`src/rtl/arb_req_stager_if.sv`:
```
// arb_req_stager_if: client pulses, arbiter grants/requests and status of the request stager
interface arb_req_stager_if;
    logic [2:0] req_pulse;
    logic [2:0] done;
    logic       g1, g2, g3;
    logic       r1, r2, r3;
    logic [1:0] owner;
    logic [2:0] pending;
    logic       hold_timeout;
    logic       grant_err;
    modport master (
        output req_pulse, done, g1, g2, g3,
        input  r1, r2, r3, owner, pending, hold_timeout, grant_err
    );
    modport slave (
        input  req_pulse, done, g1, g2, g3,
        output r1, r2, r3, owner, pending, hold_timeout, grant_err
    );
endinterface

```
`src/rtl/arb_req_stager.sv`:
```
// arb_req_stager: latches client request pulses, drives arbiter requests and locks tenure until done.
// Optional STARVE_GUARD_EN adds per-client wait counters that force a starved client through ARB.
module arb_req_stager #(
    parameter int MAX_HOLD     = 16,
    parameter int HOLD_W       = 5,
    parameter int STARVE_LIMIT = 32
) (
    input logic              clk,
    input logic              rst_n,
    arb_req_stager_if.slave  bus
);
    localparam logic [1:0] S_IDLE = 2'd0;
    localparam logic [1:0] S_ARB  = 2'd1;
    localparam logic [1:0] S_HOLD = 2'd2;
    localparam logic [1:0] S_REL  = 2'd3;

    if (MAX_HOLD < 2 || MAX_HOLD > 2 ** HOLD_W - 1 || STARVE_LIMIT < 1) begin : g_bad_cfg
        $error("arb_req_stager: invalid MAX_HOLD/HOLD_W/STARVE_LIMIT");
    end

    logic [1:0]        r_state, r_owner;
    logic [2:0]        r_pending;
    logic [HOLD_W-1:0] r_hold_cnt;
    logic              r_hold_timeout, r_grant_err;
    logic [2:0]        w_g, w_own_oh, w_clr, w_arb_r, w_r;
    logic              w_done, w_tmo, w_g_ok;

    assign w_g      = {bus.g3, bus.g2, bus.g1};
    assign w_own_oh = (r_owner == 2'd1) ? 3'b001 : (r_owner == 2'd2) ? 3'b010 :
                      (r_owner == 2'd3) ? 3'b100 : 3'b000;
    assign w_done   = |(bus.done & w_own_oh);
    assign w_tmo    = !w_done && r_hold_cnt == HOLD_W'(MAX_HOLD - 1);
    assign w_clr    = (r_state == S_HOLD && (w_done || w_tmo)) ? w_own_oh : 3'b000;
    assign w_g_ok   = (w_g == 3'b001 || w_g == 3'b010 || w_g == 3'b100) && (w_g & r_pending) == w_g;
    // requests come from registers only, so there is no grant->request loop
    assign w_r      = (r_state == S_ARB) ? w_arb_r : (r_state == S_HOLD) ? w_own_oh : 3'b000;

`ifdef STARVE_GUARD_EN
    localparam int WAIT_W = $clog2(STARVE_LIMIT + 1);
    logic [2:0] w_starve;
    for (genvar i = 0; i < 3; i++) begin : g_wait
        logic [WAIT_W-1:0] r_wait;
        always_ff @(posedge clk) begin
            if (!rst_n || !r_pending[i] || r_owner == 2'(i + 1))
                r_wait <= '0;
            else if (r_wait != WAIT_W'(STARVE_LIMIT))
                r_wait <= r_wait + 1'b1;
        end
        assign w_starve[i] = r_wait >= WAIT_W'(STARVE_LIMIT);
    end
    assign w_arb_r = |w_starve ? (w_starve & (~w_starve + 3'd1)) : r_pending;
`else
    assign w_arb_r = r_pending;
`endif

    always_ff @(posedge clk) begin
        if (!rst_n) begin
            r_state        <= S_IDLE;
            r_owner        <= 2'd0;
            r_pending      <= 3'b000;
            r_hold_cnt     <= '0;
            r_hold_timeout <= 1'b0;
            r_grant_err    <= 1'b0;
        end else begin
            r_pending <= (r_pending & ~w_clr) | bus.req_pulse;
            case (r_state)
                S_IDLE: if (|r_pending) r_state <= S_ARB;
                S_ARB: begin
                    if (r_pending == 3'b000) begin
                        r_state <= S_IDLE;
                    end else if (w_g_ok) begin
                        r_owner    <= w_g[0] ? 2'd1 : w_g[1] ? 2'd2 : 2'd3;
                        r_hold_cnt <= '0;
                        r_state    <= S_HOLD;
                    end else if (|w_g) begin
                        r_grant_err <= 1'b1;
                    end
                end
                S_HOLD: begin
                    r_hold_cnt <= r_hold_cnt + 1'b1;
                    if (w_done) r_state <= S_REL;
                    if (w_tmo) begin
                        r_hold_timeout <= 1'b1;
                        r_state        <= S_REL;
                    end
                end
                default: begin
                    r_owner <= 2'd0;
                    r_state <= |r_pending ? S_ARB : S_IDLE;
                end
            endcase
        end
    end

    assign {bus.r3, bus.r2, bus.r1} = w_r;
    assign bus.owner        = r_owner;
    assign bus.pending      = r_pending;
    assign bus.hold_timeout = r_hold_timeout;
    assign bus.grant_err    = r_grant_err;
endmodule

```
`src/flat_wrapper.sv`:
```
// flat-port wrapper written by rule: the top's interface ports become plain ports
module arb_req_stager_flat 
#(
    parameter int MAX_HOLD     = 16,
    parameter int HOLD_W       = 5,
    parameter int STARVE_LIMIT = 32
)
  (clk, rst_n, bus_req_pulse, bus_done, bus_g1, bus_g2, bus_g3, bus_r1, bus_r2, bus_r3, bus_owner, bus_pending, bus_hold_timeout, bus_grant_err);
  arb_req_stager_if bus_i ();
  input logic clk;
  input logic rst_n;
  input wire logic [$bits(bus_i.req_pulse)-1:0] bus_req_pulse;
  input wire logic [$bits(bus_i.done)-1:0] bus_done;
  input wire logic [$bits(bus_i.g1)-1:0] bus_g1;
  input wire logic [$bits(bus_i.g2)-1:0] bus_g2;
  input wire logic [$bits(bus_i.g3)-1:0] bus_g3;
  output wire logic [$bits(bus_i.r1)-1:0] bus_r1;
  output wire logic [$bits(bus_i.r2)-1:0] bus_r2;
  output wire logic [$bits(bus_i.r3)-1:0] bus_r3;
  output wire logic [$bits(bus_i.owner)-1:0] bus_owner;
  output wire logic [$bits(bus_i.pending)-1:0] bus_pending;
  output wire logic [$bits(bus_i.hold_timeout)-1:0] bus_hold_timeout;
  output wire logic [$bits(bus_i.grant_err)-1:0] bus_grant_err;
  assign bus_i.req_pulse = bus_req_pulse;
  assign bus_i.done = bus_done;
  assign bus_i.g1 = bus_g1;
  assign bus_i.g2 = bus_g2;
  assign bus_i.g3 = bus_g3;
  assign bus_r1 = bus_i.r1;
  assign bus_r2 = bus_i.r2;
  assign bus_r3 = bus_i.r3;
  assign bus_owner = bus_i.owner;
  assign bus_pending = bus_i.pending;
  assign bus_hold_timeout = bus_i.hold_timeout;
  assign bus_grant_err = bus_i.grant_err;
  arb_req_stager #(.MAX_HOLD(MAX_HOLD), .HOLD_W(HOLD_W), .STARVE_LIMIT(STARVE_LIMIT)) u_core (.clk(clk), .rst_n(rst_n), .bus(bus_i));
endmodule
```
`config.mk`:
```
export PLATFORM = asap7
export DESIGN_NAME = arb_req_stager_flat
export DESIGN_NICKNAME = d
export VERILOG_FILES = /design/src/rtl/arb_req_stager_if.sv /design/src/rtl/arb_req_stager.sv /design/src/flat_wrapper.sv
export SDC_FILE = /design/constraint.sdc
export NUM_CORES = 1
export LEC_CHECK = 0
export BUFFER_PORTS_ARGS = -buffer_cell BUFx2_ASAP7_75t_R
export CAP_MARGIN = 15
export CORE_MARGIN = 3
export CORE_UTILIZATION = 40
export CORNER = TC
export CTS_BUF_LIST = BUFx8_ASAP7_75t_R
export DETAILED_ROUTE_END_ITERATION = 6
export SETUP_SLACK_MARGIN = 10.0
export SLEW_MARGIN = 20
export SYNTH_ARGS = -nofsm -noshare
export SYNTH_HDL_FRONTEND = slang
export SYNTH_SLANG_ARGS = --single-unit
```
`constraint.sdc`:
```
# times in ps, capacitances in fF
create_clock -name clk -period 330 [get_ports clk]
set_clock_uncertainty 10 [all_clocks]
set_input_delay 16.5 -clock clk [delete_from_list [all_inputs] [get_ports clk]]
set_output_delay 16.5 -clock clk [all_outputs]
set_load 1 [all_outputs]
```
; ---- Word-level counts from Yosys, hierarchy flattened
; Cells that the tools add are included.
[totals]
register_bits = 14
elab_cells = 70
[classes]
n_addsub = 1
n_eq_ne = 15
muxes = 21
n_bitwise = 8
n_reduce_logical = 19
[ops]
columns = op, count
row1 = 3-bit 2-to-1 mux, 6
row2 = 2-bit 2-to-1 mux, 8
row3 = 5-bit 2-to-1 mux, 2
row4 = 5-bit one-hot mux with 2 select lines, 1
row5 = 3-bit bitwise AND, 3
row6 = 3-bit AND reduction, 3
row7 = 3-bit OR reduction, 3
row8 = 2-bit == test (second input constant), 3
row9 = 2-bit one-hot mux with 3 select lines, 1
row10 = 5-bit by 1-bit adder with 5-bit output (second input constant), 1
row11 = 5-bit by 4-bit == test with 1-bit output (second input constant), 1
row12 = 2-bit by 1-bit == test with 1-bit output (second input constant), 2
row13 = 2-bit by 1-bit inequality test with 1-bit output (second input constant), 2
row14 = 2-bit one-hot mux with 2 select lines, 1
row15 = 4-bit AND reduction, 1
row16 = 3-bit by 1-bit == test with 1-bit output (second input constant), 1
row17 = 3-bit by 2-bit == test with 1-bit output (second input constant), 1
row18 = 3-bit == test, 1
row19 = 3-bit == test (second input constant), 1
row20 = 1-bit logical AND, 3
row21 = 3-bit logical NOT, 1
row22 = 1-bit logical OR, 3
row23 = 3-bit by 1-bit inequality test with 1-bit output (second input constant), 1
row24 = 3-bit by 2-bit inequality test with 1-bit output (second input constant), 1
row25 = other kinds (10), 13

; ---- Logic depth before layout (Yosys ltp)
; Gate-level depths: netlist of the first run.
[depth]
word_depth = 14
mapped_depth = 5

; ---- Worst setup path before layout of the first run
; Ideal clock, no wire load.
[synth_timing]
kind = register to register
start = register u_core.r_state[0]
end = register u_core.r_hold_cnt[2]
setup_ps = 20.4
arrival_time_ps = 210.2
required_ps = 299.6
path_slack_ps = 89.4
path_stages_with_launch = 6
cell_sequence = DFFHQNx1 > INVx2 > OR3x1 > OR2x2 > XOR2x2 > AND3x1
[synth_between]
elab_chain_len = 3
word_cells_on_any_way = 7
cone_classes = 4 x eq/ne / 1 x mux / 2 x reduce/logical
[synth_rtl]
columns = item, line_no
row1 = start: declaration, arb_req_stager.sv:21  ; logic [1:0] r_state, r_owner;
row2 = start signal: assignment, arb_req_stager.sv:89  ; r_state <= |r_pending ? S_ARB : S_IDLE;
row3 = 2-bit by 1-bit == test with 1-bit output or 2-bit == test (tied branches), arb_req_stager.sv:66  ; case (r_state)
row4 = 2-bit by 1-bit inequality test with 1-bit output (no line) (tied with other cells), n/a
row5 = 3-bit AND reduction (no line), n/a
row6 = end signal: assignment, arb_req_stager.sv:80  ; r_hold_cnt <= r_hold_cnt + 1'b1;
row7 = end: declaration, arb_req_stager.sv:23  ; logic [HOLD_W-1:0] r_hold_cnt;
; Parallel ways exist; a longest one is shown, timed or not.
; A chain may end at the register's enable or synchronous reset.

; ---- Final worst setup path of the first run
[layout_timing]
start = register u_core.r_state[1]
end = output port bus_r1
[layout_between]
elab_chain_len = 3
word_cells_on_any_way = 4
cone_classes = 2 x eq/ne / 2 x mux
[layout_rtl]
columns = item, line_no
row1 = 2-bit == test, arb_req_stager.sv:36  ; assign w_r = (r_state == S_ARB) ? w_arb_r : (r_state == S_HOLD) ? w_own_oh : 3'b000;
row2 = 3-bit 2-to-1 mux, arb_req_stager.sv:36
row3 = 3-bit 2-to-1 mux (*), arb_req_stager.sv:36
row4 = end: declaration, flat_wrapper.sv:17  ; output wire logic [$bits(bus_i.r1)-1:0] bus_r1;
; Every way passes the cells marked *; elsewhere a longest branch is shown, timed or not.

==> results.txt, run 1 <==
IO Port Bufs: 20
number of cell rows: 18
routed wire length per instance: 1.678 um
vias in the first global route: 849
die height: 11.27 um
via count: 859
post-CTS setup repair buffer count: 0
Post-Layout Cell Count: 152
Worst Setup End Kind: output port
status: completed
Crit Path Class: register to output port
CTS tree: built
Fin. Hold Viols: 0
CTS Buf Count: 3
number of vias per cell: 5.651
Final Cycle Share: 83.46%
DP HPWL: 210.1 um
Worst Tran Pin Value: 59.74 ps
Final WS setup: 54.57 ps
Inserted Diodes: 0
register area: 4.082 um2
Net Count, Synth: 101
synth unique cells: 20
Arr. time, crit path: 249 ps
Layout area overhead: 30.18%
post-route setup TNS: 0 ps
Worst-Skew Late Latency: 43 ps
CTS resizes: 0
Total Routing Usage GR: 2.491%
first-pass GRT wire length: 393 um
H-tree levels: 1
post-synthesis sequential area ratio: 36.75%
Initial DRC Count: 16
PD cells: 9485 mW/mm2
RSZ-0062 raised after global routing: no
peak supply drop: 0.003924 V
Mapped Cells: 90
Max Root-Sink Buffers: 2
Max Fclk: 3631 MHz
I/O pin count: 21
Core Area: 25.46 um2
Starting Density: 43.64%
Pre-antenna DRT Iters: 2
Req. time, crit path: 304 ps
final-layout fill cell count: 146
Detailed Route WL: 255 um
pre-CTS WS: 81.05 ps
relative slew slack: 81.33%
Netlist Area Pre-Place: 11.11 um2
die width: 11.27 um
NumNets Final: 128
CTS root buffer: BUFx8
Final GP Congestion: 0.4922
Worst setup SP type: register
Ys Warns: 1
HP Class: input pin to register
Cells after DPL: 145
Pleak: 12.69 nW
Clock Pin Slew Worst Setup and Hold Paths: 13 ps
Yosys reg bits: 14
layout cell share with drive strength beyond 1: 40.52%
largest net degree at the start of global routing: 18
max cap viols: 0
Post-CTS Hold Fix Bufs: 3
die area: 127.0 um2
area of the multi-input gates: 6.269 um2
critical path fanouts, max: 6
CTS Sinks: 14
Synth Area per Inst: 0.1234 um2
Tmin final: 275.4 ps
Antenna Violating Nets Remaining: 0
total grt overflow: 0
Finish-stage setup viols: 0
Slew Limit Fails: 0
DRC Markers: 0
[worst max-delay path: stages (launching register included)]
cell and delay, ps:
DFFHQNx1 69, INVx1 31, NAND2x1 29, OR3x1 43, OAI21x1 10, BUFx2 23
[layer usage]
| metal | global-route usage, % | share of wire, % | wire length [um] |
|---|---|---|---|
| M7 | 0 | 0 | 0 |
| M6 | 0 | 0 | 0 |
| M5 | 1.449 | 6.7 | 17 |
| M4 | 2.746 | 20 | 52 |
| M3 | 3.535 | 35 | 88 |
| M2 | 4.855 | 38 | 97 |
[cell type report]
type,count,share of cell area (%)
multi-input combinational,60,43.35
sequential,14,28.23
timing repair buffer,23,11.59
tap,36,7.258
clock buffer,4,4.839
inverter,15,4.738
[per-stage QoR]
step | power [mW] | util, % | instance area (um2) | hold slack (ps)
final | 0.1372 | 56.82 | 14.46 | 4.010
after global routing | 0.1404 | 56.82 | 14.46 | 3.883
after CTS | 0.1378 | 56.82 | 14.46 | 3.859
after detailed placement | 0.07942 | 53.21 | 13.54 | 34.24
after global placement | 0.07944 | 53.21 | 13.54 | 34.22
after floorplan | 0.07227 | - | 11.11 | 17.36
[cell usage after synthesis]
cell,n,share of area [%]
DFFHQNx1,14,37
INVx1,13,5.1
OA21x2,8,7.3
OR3x1,8,6.3
AND4x1,7,6.4
NAND2x1,5,3.9
OAI21x1,5,5.2
AND2x2,4,3.1
AND3x1,4,3.1
OR4x1,4,3.7
AOI21x1,3,3.1
OR2x2,3,2.4
AO221x1,2,2.6
INVx2,2,1.0
NAND3x1,2,2.9
OA211x2,2,2.1
BUFx2,1,0.66
OR5x1,1,1.0
XNOR2x1,1,1.6
XOR2x2,1,1.4
[cells by family (layout without fill, tap and decap cells)]
| kind of cell | Yosys count | in the layout | share of synthesized area, % |
|---|---|---|---|
| DFF | 14 | 14 | 36.75 |
| xor gates and xnor gates | 2 | 2 | 3.018 |
| buffers and inverters | 16 | 42 | 6.824 |
| AOI/OAI and AO/OA | 20 | 20 | 20.47 |
| and+or+nand+nor | 38 | 38 | 32.94 |
[power breakdown]
| group | total (mW) | switching, mW | internal [mW] |
|---|---|---|---|
| Clock | 0.0587 | 0.0178 | 0.0409 |
| Sequential | 0.0566 | 0.00296 | 0.0537 |
| Combinational | 0.0219 | 0.0107 | 0.0112 |
| Total | 0.137 | 0.0314 | 0.106 |
[sequential cells by signal (all words and copies together) (netlist names)]
signal and cells:
u_core.r_state 2, u_core.bus.pending 3, u_core.bus.owner 2, u_core.bus.grant_err 1, u_core.r_hold_cnt 5, u_core.bus.hold_timeout 1
[worst paths after layout]
kind / startpoint / to / slack, ps / cells past startpoint
setup / recovery: u_core.r_state[1] / bus_r1 / 55 / 5
setup reg to reg: u_core.r_state[0] / u_core.r_hold_cnt[2] / 85 / 5
hold reg to reg: u_core.bus.hold_timeout / u_core.bus.hold_timeout / 43 / 1
hold / removal: bus_req_pulse[2] / u_core.bus.pending[2] / 4 / 3
[layout by cell type, fill, tap and decap left out]
cell type,count
AND4x1,7
DFFHQNx1,14
AO221x1,2
AND2x2,4
BUFx8,4
INVx2,2
INVx1,13
NAND2x1,5
OR3x1,8
AOI21x1,3
NAND3x1,2
OR2x2,3
OAI21x1,5
BUFx2,23
OA211x2,2
OA21x2,8
AND3x1,4
OR5x1,1
OR4x1,4
XOR2x2,1
XNOR2x1,1
Note: power is estimated with default switching activity, not from simulation.
==> run 2, diff against run 1 <==
clock period = 280 ps   (was 330 ps; I/O delays follow)
==> results.txt, run 2 (synthesis gave the netlist of run 1 again) <==
status: completed
Final GP Congestion: 0.5002
pre-CTS WS: 43.90 ps
IO Port Bufs: 20
max reg flops: 5
Crit Path Class: register to output port
Starting Density: 43.64%
Layout area overhead: 31.76%
post-route cell area: 14.64 um2
Worst-Skew Late Latency: 44 ps
register area: 4.082 um2
Finish-stage setup viols: 0
CTS root buffer: BUFx8
number of cell rows: 18
slowest stage delay, CP: 55 ps
routed wire length per instance: 1.753 um
Core Area: 25.46 um2
DP HPWL: 221.1 um
die width: 11.27 um
CTS Buf Count: 3
Initial DRC Count: 22
Total Routing Usage GR: 2.727%
Placed Area: 13.63 um2
Clock Pin Slew Worst Setup and Hold Paths: 13 ps
peak supply drop: 0.004354 V
layout cell share with drive strength beyond 1: 41.53%
number of vias per cell: 5.831
Slew Limit Fails: 0
P_int: 125.4 uW
die height: 11.27 um
first-pass GRT wire length: 431 um
final-layout fill cell count: 143
CTS resizes: 0
switch share: 23.20%
P_sw: 37.88 uW
Crit path buffers/inverters: 2
largest net degree at the start of global routing: 18
via count: 898
relative slew slack: 81.82%
Final Cycle Share: 89.71%
Inserted Diodes: 0
post-route setup TNS: 0 ps
vias in the first global route: 854
Hold Slack: 1.339 ps
slowest stage cell on the critical path: DFFHQNx1
Pleak: 13.01 nW
Worst setup SP type: register
critical path fanouts, max: 6
Detailed Route WL: 270 um
most flop-heavy register: u_core.r_hold_cnt
die area: 127.0 um2
NumNets Final: 130
Max Root-Sink Buffers: 2
Fin. Hold Viols: 0
critical path, cell by cell: INVx1 > NAND2x1 > OR3x1 > OAI21x1 > BUFx2
area of the multi-input gates: 6.269 um2
HP Class: input pin to register
Arr. time, crit path: 227 ps
Reg power frac: 40.4%
most common cell after layout, fill and taps aside: BUFx2
Antenna Violating Nets Remaining: 0
I/O pin count: 21
CTS tree: built
Req. time, crit path: 256 ps
Pre-antenna DRT Iters: 2
total grt overflow: 0
Tmin final: 251.2 ps
Max Fclk: 3981 MHz
Worst Tran Pin Value: 58.18 ps
PD cells: 11150 mW/mm2
DRC Markers: 0
H-tree levels: 1
most frequent cells in the layout: BUFx2 (23), DFFHQNx1 (14), INVx1 (13)
reg-to-reg slack, setup: 40 ps
Clk pwr share: 42.7%
RSZ-0062 raised after global routing: no
Final WS setup: 28.81 ps
CTS Sinks: 14
Worst Setup End Kind: output port
max cap viols: 0
delay-heaviest family, CP: simple AND/OR/NAND/NOR gates
Combinational Power Share: 16.9%
## run 2: power groups by stage
stage / combinational, mW / sequential [mW] / clock (mW)
floorplan: 0.0172 / 0.0680 / 0
global placement: 0.0266 / 0.0678 / 0
detailed placement: 0.0267 / 0.0678 / 0
CTS: 0.0278 / 0.0660 / 0.0701
global route: 0.0291 / 0.0661 / 0.0725
finish: 0.0275 / 0.0660 / 0.0698
## run 2: metal layers
metal,global-route usage [%],up-vias,wire length (um)
M3,4.209,56,104
M7,0,-,0
M1,-,372,-
M2,5.600,457,104
M6,0,0,0
M4,2.490,13,47
M5,1.320,0,13
## run 2: repair_timing
| action | 4_1_cts | 5_1_grt |
|---|---|---|
| setup buffers | 1 | 0 |
| hold endpoints to repair | 3 | 0 |
| hold buffers | 3 | 0 |
| setup endpoints to repair | 3 | 0 |
## run 2: stage by stage
| step | utilization [%] | cells | power (mW) |
|---|---|---|---|
| final | 57.50 | 154 | 0.1633 |
| after global routing | 57.50 | 154 | 0.1677 |
| after CTS | 57.50 | 154 | 0.1640 |
| after detailed placement | 53.55 | 146 | 0.09442 |
| after global placement | 53.55 | 146 | 0.09446 |
| after floorplan | - | 90 | 0.08518 |
## run 2: path summary, 6_finish.rpt
path / start / endpoint / cells past startpoint
worst max-delay path: u_core.r_state[1] / bus_r3 / 5
worst min-delay path: bus_req_pulse[1] / u_core.bus.pending[1] / 3
worst max register to register: u_core.r_hold_cnt[2] / u_core.bus.pending[0] / 4
worst min register to register: u_core.bus.hold_timeout / u_core.bus.hold_timeout / 1
## run 2: cell type report
type                    instances  share of cell area (%)
clock buffers                   4                   4.781
inverters                      15                   4.681
multi-input cells              60                   42.83
flip-flops and latches         14                   27.89
well taps                      36                   7.171
repair buffers                 25                   12.65
## run 2: worst min-delay path, cell delays in order
cell and delay, ps:
BUFx2 15, BUFx2 17, OA21x2 22
